[src/rtl/u_report.sv]
`default_nettype none
// ============================================================================
// Module : u_report
// Brief  : Snapshots the interpolation command fields and serializes them as
//          a 13-byte frame, one byte per UART TX handshake.
// Rev    : 1.0
// ============================================================================
module u_report #(
  parameter int TOTAL_BYTES = 13
) (
  input  logic        sys_clk,
  input  logic        sys_rst_h,
  input  logic        send_reqH,
  input  logic        shape,
  input  logic [1:0]  method,
  input  logic [15:0] Xs,
  input  logic [15:0] Ys,
  input  logic [15:0] Xe,
  input  logic [15:0] Ye,
  input  logic        direct,
  input  logic [7:0]  max_speed,
  input  logic [7:0]  accelerate,
  input  logic        tx_busyH,
  output logic [7:0]  tx_dataH,
  output logic        tx_startH,
  output logic        busyH,
  output logic        send_doneH
);

  localparam int            IW       = $clog2(TOTAL_BYTES);
  localparam logic [IW-1:0] LAST_IDX = IW'(TOTAL_BYTES - 1);

  typedef enum logic [1:0] {
    S_IDLE    = 2'd0,
    S_SEND    = 2'd1,
    S_WAIT_HI = 2'd2,
    S_WAIT_LO = 2'd3
  } state_t;

  state_t        state_q, state_d;
  logic [IW-1:0] idx_q, idx_d;
  logic [7:0]    snap_q [TOTAL_BYTES];
  logic [7:0]    snap_d [TOTAL_BYTES];
  logic [7:0]    frame  [TOTAL_BYTES];
  logic [7:0]    tx_data_q, tx_data_d;
  logic          tx_start_q, tx_start_d;
  logic          busy_q, busy_d;
  logic          done_q, done_d;

  // Wire layout shared with the host-side unpacker; words go low byte first.
  always_comb begin
    for (int i = 0; i < TOTAL_BYTES; i++) begin
      frame[i] = 8'h00;
    end
    frame[0]  = {7'b0, shape};
    frame[1]  = {6'b0, method};
    frame[2]  = Xs[7:0];
    frame[3]  = Xs[15:8];
    frame[4]  = Ys[7:0];
    frame[5]  = Ys[15:8];
    frame[6]  = Xe[7:0];
    frame[7]  = Xe[15:8];
    frame[8]  = Ye[7:0];
    frame[9]  = Ye[15:8];
    frame[10] = {7'b0, direct};
    frame[11] = max_speed;
    frame[12] = accelerate;
  end

  always_ff @(posedge sys_clk or posedge sys_rst_h) begin
    if (sys_rst_h) begin
      state_q    <= S_IDLE;
      idx_q      <= '0;
      tx_data_q  <= 8'h00;
      tx_start_q <= 1'b0;
      busy_q     <= 1'b0;
      done_q     <= 1'b0;
      for (int i = 0; i < TOTAL_BYTES; i++) begin
        snap_q[i] <= 8'h00;
      end
    end else begin
      state_q    <= state_d;
      idx_q      <= idx_d;
      tx_data_q  <= tx_data_d;
      tx_start_q <= tx_start_d;
      busy_q     <= busy_d;
      done_q     <= done_d;
      for (int i = 0; i < TOTAL_BYTES; i++) begin
        snap_q[i] <= snap_d[i];
      end
    end
  end

  always_comb begin
    state_d    = state_q;
    idx_d      = idx_q;
    tx_data_d  = tx_data_q;
    tx_start_d = 1'b0;
    busy_d     = busy_q;
    done_d     = 1'b0;
    for (int i = 0; i < TOTAL_BYTES; i++) begin
      snap_d[i] = snap_q[i];
    end

    unique case (state_q)
      S_IDLE: begin
        if (send_reqH) begin
          for (int i = 0; i < TOTAL_BYTES; i++) begin
            snap_d[i] = frame[i];
          end
          idx_d   = '0;
          busy_d  = 1'b1;
          state_d = S_SEND;
        end
      end
      // Hold off while the transmitter is still busy with someone else's byte.
      S_SEND: begin
        if (!tx_busyH) begin
          tx_data_d  = snap_q[idx_q];
          tx_start_d = 1'b1;
          state_d    = S_WAIT_HI;
        end
      end
      S_WAIT_HI: begin
        if (tx_busyH) begin
          state_d = S_WAIT_LO;
        end
      end
      S_WAIT_LO: begin
        if (!tx_busyH) begin
          if (idx_q == LAST_IDX) begin
            idx_d   = '0;
            busy_d  = 1'b0;
            done_d  = 1'b1;
            state_d = S_IDLE;
          end else begin
            idx_d   = idx_q + IW'(1);
            state_d = S_SEND;
          end
        end
      end
      default: state_d = S_IDLE;
    endcase
  end

  assign tx_dataH   = tx_data_q;
  assign tx_startH  = tx_start_q;
  assign busyH      = busy_q;
  assign send_doneH = done_q;

endmodule
`default_nettype wire

[config.mk]
export PLATFORM = asap7
export DESIGN_NAME = u_report
export DESIGN_NICKNAME = d
export VERILOG_FILES = /design/src/rtl/u_report.sv
export SDC_FILE = /design/constraint.sdc
export NUM_CORES = 1
export LEC_CHECK = 0
export BUFFER_PORTS_ARGS = -buffer_cell BUFx4_ASAP7_75t_R
export CORE_MARGIN = 1
export CORE_UTILIZATION = 35
export CORNER = BC
export CTS_CLUSTER_SIZE = 8
export DETAILED_ROUTE_END_ITERATION = 8
export GPL_ROUTABILITY_DRIVEN = 0
export GPL_TIMING_DRIVEN = 0
export PLACE_DENSITY_LB_ADDON = 0.15
export SLEW_MARGIN = 0
export SYNTH_ARGS = -nofsm -noshare
export SYNTH_HDL_FRONTEND = slang
export SYNTH_SLANG_ARGS = --single-unit
[constraint.sdc]
# times in ps, capacitances in fF
create_clock -name sys_clk -period 190 [get_ports sys_clk]
set_clock_uncertainty 15 [all_clocks]
set_input_delay 9.5 -clock sys_clk [delete_from_list [all_inputs] [get_ports sys_clk]]
set_output_delay 9.5 -clock sys_clk [all_outputs]
set_load 2 [all_outputs]
==> impl_metrics.tcl, run 1 <==
set metrics [dict create \
    dp_slack_ps -19.5 \
    post-place-cells 799 \
    p_per_area_mw_per_mm2 34900 \
    drive_above_1_share 0.609 \
    syn_inst 493 \
    max-cap-violations 0 \
    synth_top_area_cell "DFFASRHQNx1" \
    crit_arrival_ps 225 \
    drtAntennaViolNets 0 \
    multiInputGateArea_sq_um 32.2 \
    grt.m4_usage 0.0210 \
    post_drt_wl_per_cell_microns 1.84 \
    slowest_delay_ps 52 \
    tns_ps -89.6 \
    hold_viol 0 \
    violations "negative setup slack" \
    core_sq_um 209 \
    grt_pass1_wl_microns 2990 \
    ys_ff_latch 101 \
    synth_top_area_frac 0.512 \
    period_minus_slack_ps 204 \
    synth.distinct_cells 29 \
    cts_buffers 9 \
    critical_path_class "flop to flop" \
    die_w_microns 16.6 \
    die_h_microns 16.6 \
    status "complete, but fails checks" \
    endpoint_kind "flop" \
    fin_ws_ps -13.6 \
    fin_crit_sh 1.07 \
    synth.avg_cell_area_sq_um 0.152 \
    worst_slew_pin_slew_ps 104 \
    cp.required_ps 211 \
    whs_ps 5.34 \
    row_count 53 \
    grt_overflow 0 \
    clockBufferDepth 2 \
    gr-max-usage-layer "M2" \
    regArea_sq_um 38.3 \
    cp_cell_sequence "BUFx3, BUFx6f, AND2x2, AO21x1, OA21x2, AO221x1, AOI22x1" \
    rsz0062_at_grt "yes" \
    ir_worst_vdd_v 0.00844 \
    grt_util_m3 0.168 \
    grt_use_m2 0.197 \
    antenna_cells 0 \
    clock_latency_ps 50 \
    power_w 0.00424 \
    worst_setup_path_start_kind "flop" \
    drc 0 \
    cp_slowest_cell "DFFASRHQNx1" \
    path_clk_slew_ps 22 \
    grtUsageTotal 0.0849 \
    io_buffers 98 \
    nFillCells 1090 \
    p_leak_nw 67.4 \
    ios 99 \
    stdcell_count 1170 \
    num_vias 6912 \
    drv_slew 0 \
    final-setup-viol-count 10 \
    slew_headroom 0.676 \
    cts_tree "done" \
    start_util 0.358 \
    grt_pass1_vias 6028 \
    yosys-top-cells-area "DFFASRHQNx1 51%, OA21x2 13%, NAND2x1 11%" \
    holdCritPathClass "input port to async pin" \
    ys_seq_area_frac 0.512 \
    die_area_sq_um 276 \
    yosys_warnings 1 \
    dp_hpwl_microns 1390 \
    first_pass_iters 4 \
    wirelength_microns 2160 \
    grt_max_degree 37 \
    cts-root-buf "BUFx4" \
    worstPathMaxFanout 5 \
    nNetsFinal 1148 \
    clock-sinks 101 \
    drt-initial-drc-count 135 \
    synthesis.area_sq_um 74.7 \
    fmax_mhz 4910 \
    syn2layout_area_growth_pct 62.6 \
    via_per_inst 5.91 \
    htreeDepth 3 \
]
-- cell usage after synthesis --
| master | n |
|---|---|
| AND2x2 | 18 |
| AND3x1 | 3 |
| AND4x1 | 4 |
| AO21x1 | 18 |
| AO221x1 | 11 |
| AO22x1 | 2 |
| AO32x1 | 7 |
| AOI21x1 | 3 |
| AOI22x1 | 1 |
| BUFx2 | 20 |
| BUFx3 | 8 |
| BUFx4f | 2 |
| BUFx6f | 2 |
| DFFASRHQNx1 | 101 |
| INVx1 | 38 |
| INVx2 | 2 |
| NAND2x1 | 97 |
| NAND2x2 | 1 |
| NAND3x2 | 1 |
| NOR2x1 | 3 |
| OA211x2 | 15 |
| OA21x2 | 95 |
| OA22x2 | 2 |
| OAI21x1 | 20 |
| OR2x2 | 9 |
| OR3x1 | 7 |
| OR4x1 | 1 |
| TIEHIx1 | 1 |
| XNOR2x2 | 1 |
-- kinds of logic after synthesis --
| group | after synthesis | synth area share |
|---|---|---|
| DFF | 101 | 0.512 |
| AOI/OAI and AO/OA | 174 | 0.252 |
| buffers and inverters | 72 | 0.0597 |
| xor gates and xnor gates | 1 | 0.00215 |
| other | 1 | 0.000585 |
| and+or+nand+nor | 144 | 0.173 |
-- area by class of cell --
class,instances,area share
tap,106,0.0254
inverter,40,0.0148
tie,101,0.0364
clock inverter,3,0.00180
sequential,101,0.315
clock buffer,12,0.0124
multi-input combinational,320,0.265
buffer,32,0.0272
timing repair buffer,455,0.302
-- critical path: cells and delay by family (launching register included) --
| kind | cells | cell delay (ps) |
|---|---|---|
| flip-flops | 1 | 52 |
| buffers and inverters | 2 | 38 |
| AND/OR/NAND/NOR | 1 | 14 |
| AO/OA/AOI/OAI | 4 | 70 |
-- routing by layer --
metal,vias to the layer above,wire [microns]
M7,-,0
M6,0,0
M5,0,88
M4,71,151
M3,341,1090
M2,3808,829
M1,2692,-
-- state kept, by name (all words and copies together), names as in the netlist --
signal and cells:
state_q 2, busyH 1, send_doneH 1, idx_q 4
snap_q 84, tx_dataH 8, tx_startH 1
-- metrics by stage --
stage | instance area [sq um] | utilization
final | 122 | 0.582
after global routing | 122 | 0.582
after CTS | 108 | 0.516
after detailed placement | 92.9 | 0.445
after global placement | 92.2 | 0.442
after floorplan | 79.1 | -
-- timing repair --
item                       4_1_cts  5_1_grt
hold buffers                   165      181
cloned                           1        2
gates resized for setup         19       12
setup endpoints to repair       89       80
pin swaps                        2        3
hold endpoints to repair       124      123
setup buffers                    6        1
-- power breakdown --
part / switching (W) / total, W / internal (W) / leakage, nW
Combinational: 0.000925 / 0.00216 / 0.00123 / 53.8
Clock: 0.000268 / 0.000472 / 0.000205 / 1.36
Sequential: 0.000276 / 0.00161 / 0.00133 / 12.3
-- final timing paths --
kind,startpoint,end,slack [ps],cells past startpoint
setup / recovery,idx_q[0],tx_dataH[7],-14,7
hold / removal,sys_rst_h,snap_q[60],5,5
setup reg to reg,idx_q[0],tx_dataH[7],-14,7
hold reg to reg,tx_dataH[7],tx_dataH[7],25,1
max in group asynchronous,sys_rst_h,state_q[0],83,6
min in group sys_clk,send_reqH,state_q[0],6,6
-- cell usage in the layout, fill, tap and decap left out --
cell type,instances
OA22x2,2
NAND3x2,2
AOI22x1,1
OR3x1,7
TIEHIx1,101
BUFx4f,4
AOI21x1,3
BUFx2,353
BUFx16f,2
BUFx8,2
BUFx4,107
DFFASRHQNx1,101
NAND2x1,97
XNOR2x2,1
AO22x1,2
OA211x2,15
INVx2,3
INVx3,3
AND2x2,18
OA21x2,95
BUFx12,1
BUFx3,21
NOR2x1,3
AND3x1,3
OAI21x1,20
AO221x1,11
OR4x1,1
AO21x1,18
BUFx6f,9
AND4x1,4
INVx1,37
NAND2x2,1
AO32x1,7
OR2x2,9
Note: power is estimated with default switching activity, not from simulation.
==> inputs of run 2 (changes only) <==
- clock period: 190 -> 254 ps (I/O delays scaled with it)
==> impl_metrics.tcl, run 2 (synthesis results as in run 1) <==
set metrics [dict create \
    core_sq_um 209 \
    io_buffers 98 \
    p_leak_nw 65.4 \
    grt_pass1_wl_microns 2970 \
    final-setup-viol-count 0 \
    cts-root-buf "BUFx4" \
    endpoint_kind "flop" \
    slew_headroom 0.727 \
    ios 99 \
    p_per_area_mw_per_mm2 28400 \
    grtUsageTotal 0.0843 \
    die_h_microns 16.6 \
    die_w_microns 16.6 \
    drc 0 \
    via_per_inst 5.91 \
    grt_pass1_vias 5867 \
    start_util 0.358 \
    hold_viol 0 \
    crit_arrival_ps 249 \
    drt-initial-drc-count 123 \
    placed_cell_area_sq_um 92.8 \
    critPathLaunch "state_q[0]" \
    r2r.worst_path.cells 5 \
    stdcell_area_sq_um 118 \
    ir_worst_vdd_v 0.00750 \
    cp.required_ps 276 \
    r2r_start "state_q[0]" \
    post_drt_wl_per_cell_microns 1.78 \
    die_area_sq_um 276 \
    whs_ps 1.76 \
    pwr-share-seq 0.359 \
    postCtsSetupRepairBufs 0 \
    drtAntennaViolNets 0 \
    wirelength_microns 2030 \
    grt_max_degree 39 \
    cts_buffers 9 \
    antenna_cells 0 \
    critical_path_class "flop to flop" \
    r2r_slack_ps 27 \
    clockBufferDepth 2 \
    status "completed" \
    swShare 0.336 \
    p_clk_frac 0.114 \
    largest_register "snap_q" \
    clock-sinks 101 \
    nNetsFinal 1117 \
    p_int_w 0.00223 \
    cts_tree "done" \
    holdCritPathClass "input port to flop" \
    fin_crit_sh 0.893 \
    critPathCapture "snap_q[56]" \
    max-cap-violations 0 \
    drive_above_1_share 0.597 \
    num_vias 6737 \
    path_clk_slew_ps 21 \
    htreeDepth 3 \
    syn2layout_area_growth_pct 58.6 \
    drv_slew 0 \
    row_count 53 \
    worst_setup_path_start_kind "flop" \
    worstPathMaxFanout 10 \
    clock_latency_ps 52 \
    fmax_mhz 4410 \
    layout.cells.most_common "BUFx2" \
    worst_slew_pin_slew_ps 87.3 \
    first_pass_iters 4 \
    r2r_end "snap_q[56]" \
    grt_overflow 0 \
    netSwitchingPower_w 0.00113 \
    period_minus_slack_ps 227 \
    power_frac_comb 0.526 \
    rsz0062_at_grt "no" \
    largest_reg_flops 84 \
    dp_hpwl_microns 1370 \
    most-common-layout-cells "345 x BUFx2, 107 x BUFx4, 101 x DFFASRHQNx1, 101 x TIEHIx1, 97 x NAND2x1" \
]
## run 2: cell types whose count changed in the layout (fill, tap and decap cells not counted), sizes merged
cell | before | now
BUF | 499 | 470
INV | 43 | 42
NAND3 | 2 | 1
## run 2: stage by stage
stage | worst slack, ps | util | TNS [ps] | total power (W) | std cells
after floorplan | 40.8 | - | 0 | 0.00236 | 593
after global placement | -30.4 | 0.442 | -2507 | 0.00262 | 797
after detailed placement | 41.0 | 0.445 | 0 | 0.00262 | 799
after CTS | 28.9 | 0.512 | 0 | 0.00321 | 979
after global routing | 21.8 | 0.568 | 0 | 0.00347 | 1139
final | 27.1 | 0.568 | 0 | 0.00336 | 1139
## run 2: per-layer routing
layer / vias up / wire length (microns) / global-route usage
M6: 0 / 0 / 0
M7: - / 0 / 0
M3: 334 / 1040 / 0.170
M1: 2630 / - / -
M4: 66 / 125 / 0.0198
M2: 3707 / 788 / 0.194
M5: 0 / 75 / 0.0285
## run 2: how the worst min path moves through the flow
| stage | from | end | cells past startpoint |
|---|---|---|---|
| 2_1_floorplan | Ye[10] | snap_q[26] | 1 |
| 3_5_place_dp | Xe[4] | snap_q[52] | 2 |
| 5_1_grt | max_speed[1] | snap_q[9] | 5 |
| 4_1_cts | accelerate[1] | snap_q[1] | 2 |
| 6_report | accelerate[6] | snap_q[6] | 5 |
| 3_3_place_gp | Ys[14] | snap_q[62] | 2 |
## run 2: critical path, stage by stage (launching register included)
cell and delay, ps:
DFFASRHQNx1 63, NAND3x2 31, BUFx2 36, BUFx2 31, OA21x2 20, BUFx2 12
## run 2: area by class of cell
type	count	area, sq um
fillers	1101	90.2
flip-flops and latches	101	38.3
repair buffers	425	34.3
multi-input cells	319	31.9
tie cells	101	4.42
well taps	106	3.09
plain buffers	32	2.68
clock buffers	13	1.79
inverters	40	1.79
clock inverters	2	0.146
## run 2: power by group through the flow
stage | clock network [W] | logic (W) | registers (W)
after floorplan | 0 | 0.00116 | 0.00120
after global placement | 0 | 0.00138 | 0.00124
after detailed placement | 0 | 0.00139 | 0.00123
after CTS | 0.000388 | 0.00161 | 0.00121
after global routing | 0.000406 | 0.00184 | 0.00123
final | 0.000385 | 0.00177 | 0.00121
## run 2: what timing repair did
| item | 4_1_cts | 5_1_grt |
|---|---|---|
| hold endpoints to repair | 117 | 114 |
| gates resized for setup | 0 | 0 |
| hold buffers | 165 | 160 |
| setup endpoints to repair | 0 | 0 |
==> inputs of run 3 (changes only) <==
- CORE_MARGIN: 1 -> 3
- clock period: 254 -> 212 ps (I/O delays scaled with it)
==> impl_metrics.tcl, run 3 (synthesis results as in run 1) <==
set metrics [dict create \
    core_sq_um 209 \
    layout.cells.most_common "BUFx2" \
    antenna_cells 0 \
    largest_reg_flops 84 \
    slowest_delay_ps 58 \
    grt_max_degree 42 \
    cp.required_ps 235 \
    r2r_slack_ps 4 \
    grtUsageTotal 0.0590 \
    grt_overflow 0 \
    regArea_sq_um 38.3 \
    worstPathMaxFanout 10 \
    endpoint_kind "flop" \
    clockBufferDepth 2 \
    stdcell_count 1162 \
    nFillCells 1075 \
    crit_top_cell "BUFx2" \
    holdCritPathClass "input port to async pin" \
    ios 99 \
    final-setup-viol-count 0 \
    drt-initial-drc-count 96 \
    r2r_start "state_q[0]" \
    period_minus_slack_ps 208 \
    rsz0062_at_grt "yes" \
    io_buffers 98 \
    num_vias 6880 \
    critPathLaunch "state_q[0]" \
    cts_tree "done" \
    row_count 53 \
    die_h_microns 20.6 \
    grt_pass1_wl_microns 3190 \
    p_clk_frac 0.112 \
    drv_slew 0 \
    dp_slack_ps -0.786 \
    wirelength_microns 2290 \
    placed_cell_area_sq_um 92.8 \
    largest_register "snap_q" \
    multiInputGateArea_sq_um 31.9 \
    die_area_sq_um 425 \
    netSwitchingPower_w 0.00131 \
    hold_viol 0 \
    fmax_mhz 4800 \
    critPathCapture "snap_q[47]" \
    drtAntennaViolNets 0 \
    stdcell_area_sq_um 120 \
    worst_slew_pin_slew_ps 88.3 \
    utilization 0.576 \
    p_leak_nw 65.6 \
    cp_cell_sequence "NAND3x2, BUFx3, BUFx2, OA21x2, BUFx2" \
    path_clk_slew_ps 22 \
    slew_headroom 0.724 \
    crit_family "buffers and inverters" \
    grt_pass1_vias 5937 \
    power_frac_comb 0.507 \
    crit_arrival_ps 231 \
    cts_buffers 9 \
    first_pass_iters 4 \
    r2r_end "snap_q[47]" \
    worst-path-stages 5 \
    fin_crit_sh 0.982 \
    start_util 0.358 \
    cp_slowest_cell "DFFASRHQNx1" \
    worst_setup_path_start_kind "flop" \
    ir_worst_vdd_v 0.00824 \
    critical_path_class "flop to flop" \
    p_int_w 0.00248 \
    fin_ws_ps 3.77 \
    post-place-cells 799 \
    clock-sinks 101 \
    drc 0 \
    pwr-share-seq 0.380 \
    syn2layout_area_growth_pct 60.8 \
    via_per_inst 5.92 \
    r2r.worst_path.cells 5 \
    post_drt_wl_per_cell_microns 1.97 \
    nNetsFinal 1140 \
    p_per_area_mw_per_mm2 31600 \
    swShare 0.346 \
    max-cap-violations 0 \
    clock_latency_ps 52 \
    cts-root-buf "BUFx4" \
    status "completed" \
    dp_hpwl_microns 1600 \
    cp_num_buf_inv 3 \
    drive_above_1_share 0.606 \
    htreeDepth 3 \
    most-common-layout-cells "366 x BUFx2, 107 x BUFx4, 101 x DFFASRHQNx1, 101 x TIEHIx1, 97 x NAND2x1" \
    die_w_microns 20.6 \
]
==> run 3: cell count changes in the layout (fill, tap and decap cells not counted), sizes merged <==
cell	delta
BUF	+23
==> run 3: power groups by stage <==
stage,logic [W],clock network [W],registers [W]
floorplan,0.00139,0,0.00144
global placement,0.00166,0,0.00148
detailed placement,0.00167,0,0.00147
CTS,0.00184,0.000431,0.00145
global route,0.00201,0.000450,0.00146
finish,0.00192,0.000426,0.00144
==> run 3: worst min-delay path by stage <==
stage                  startpoint  slack [ps]  depth (start not counted)          to
floorplan                  Ye[10]         0.5                          1  snap_q[26]
global placement           Ys[12]          17                          2  snap_q[60]
detailed placement         Ys[14]          18                          2  snap_q[62]
CTS                 accelerate[1]         -38                          2   snap_q[1]
global route            sys_rst_h         0.3                          6  snap_q[44]
finish                  sys_rst_h         0.3                          6  snap_q[44]
==> run 3: repair_timing <==
item,in CTS,in global routing
endpoints found under the setup margin,5,15
gates resized for setup,0,2
hold endpoints to repair,119,117
hold buffers,164,182
setup buffers,2,0
==> run 3: worst reg2reg max path, stage by stage (launching register included) <==
cell and delay (ps):
DFFASRHQNx1 58, NAND3x2 31, BUFx3 28, BUFx2 31
OA21x2 22, BUFx2 12
==> run 3: cell type report <==
| type | count | area share |
|---|---|---|
| timing repair buffer | 448 | 0.301 |
| tie | 101 | 0.0368 |
| clock inverter | 2 | 0.00158 |
| inverter | 40 | 0.0149 |
| multi-input combinational | 319 | 0.266 |
| buffer | 32 | 0.0226 |
| clock buffer | 13 | 0.0127 |
| tap | 106 | 0.0257 |
| sequential | 101 | 0.319 |
==> run 3: layer usage <==
metal,track usage,vias to the layer above,wire length [microns]
M1,-,2675,-
M2,0.128,3800,860
M3,0.105,328,1070
M4,0.0249,77,199
M5,0.0343,0,158
M6,0,0,0
M7,0,-,0
==> run 3: stage by stage <==
| stage | hold slack [ps] | TNS, ps | total power [W] |
|---|---|---|---|
| after floorplan | 0.484 | 0 | 0.00283 |
| after global placement | 17.4 | -6670 | 0.00314 |
| after detailed placement | 17.5 | -0.786 | 0.00315 |
| after CTS | -38.3 | 0 | 0.00371 |
| after global routing | 0.263 | -1.22 | 0.00392 |
| final | 0.272 | 0 | 0.00379 |
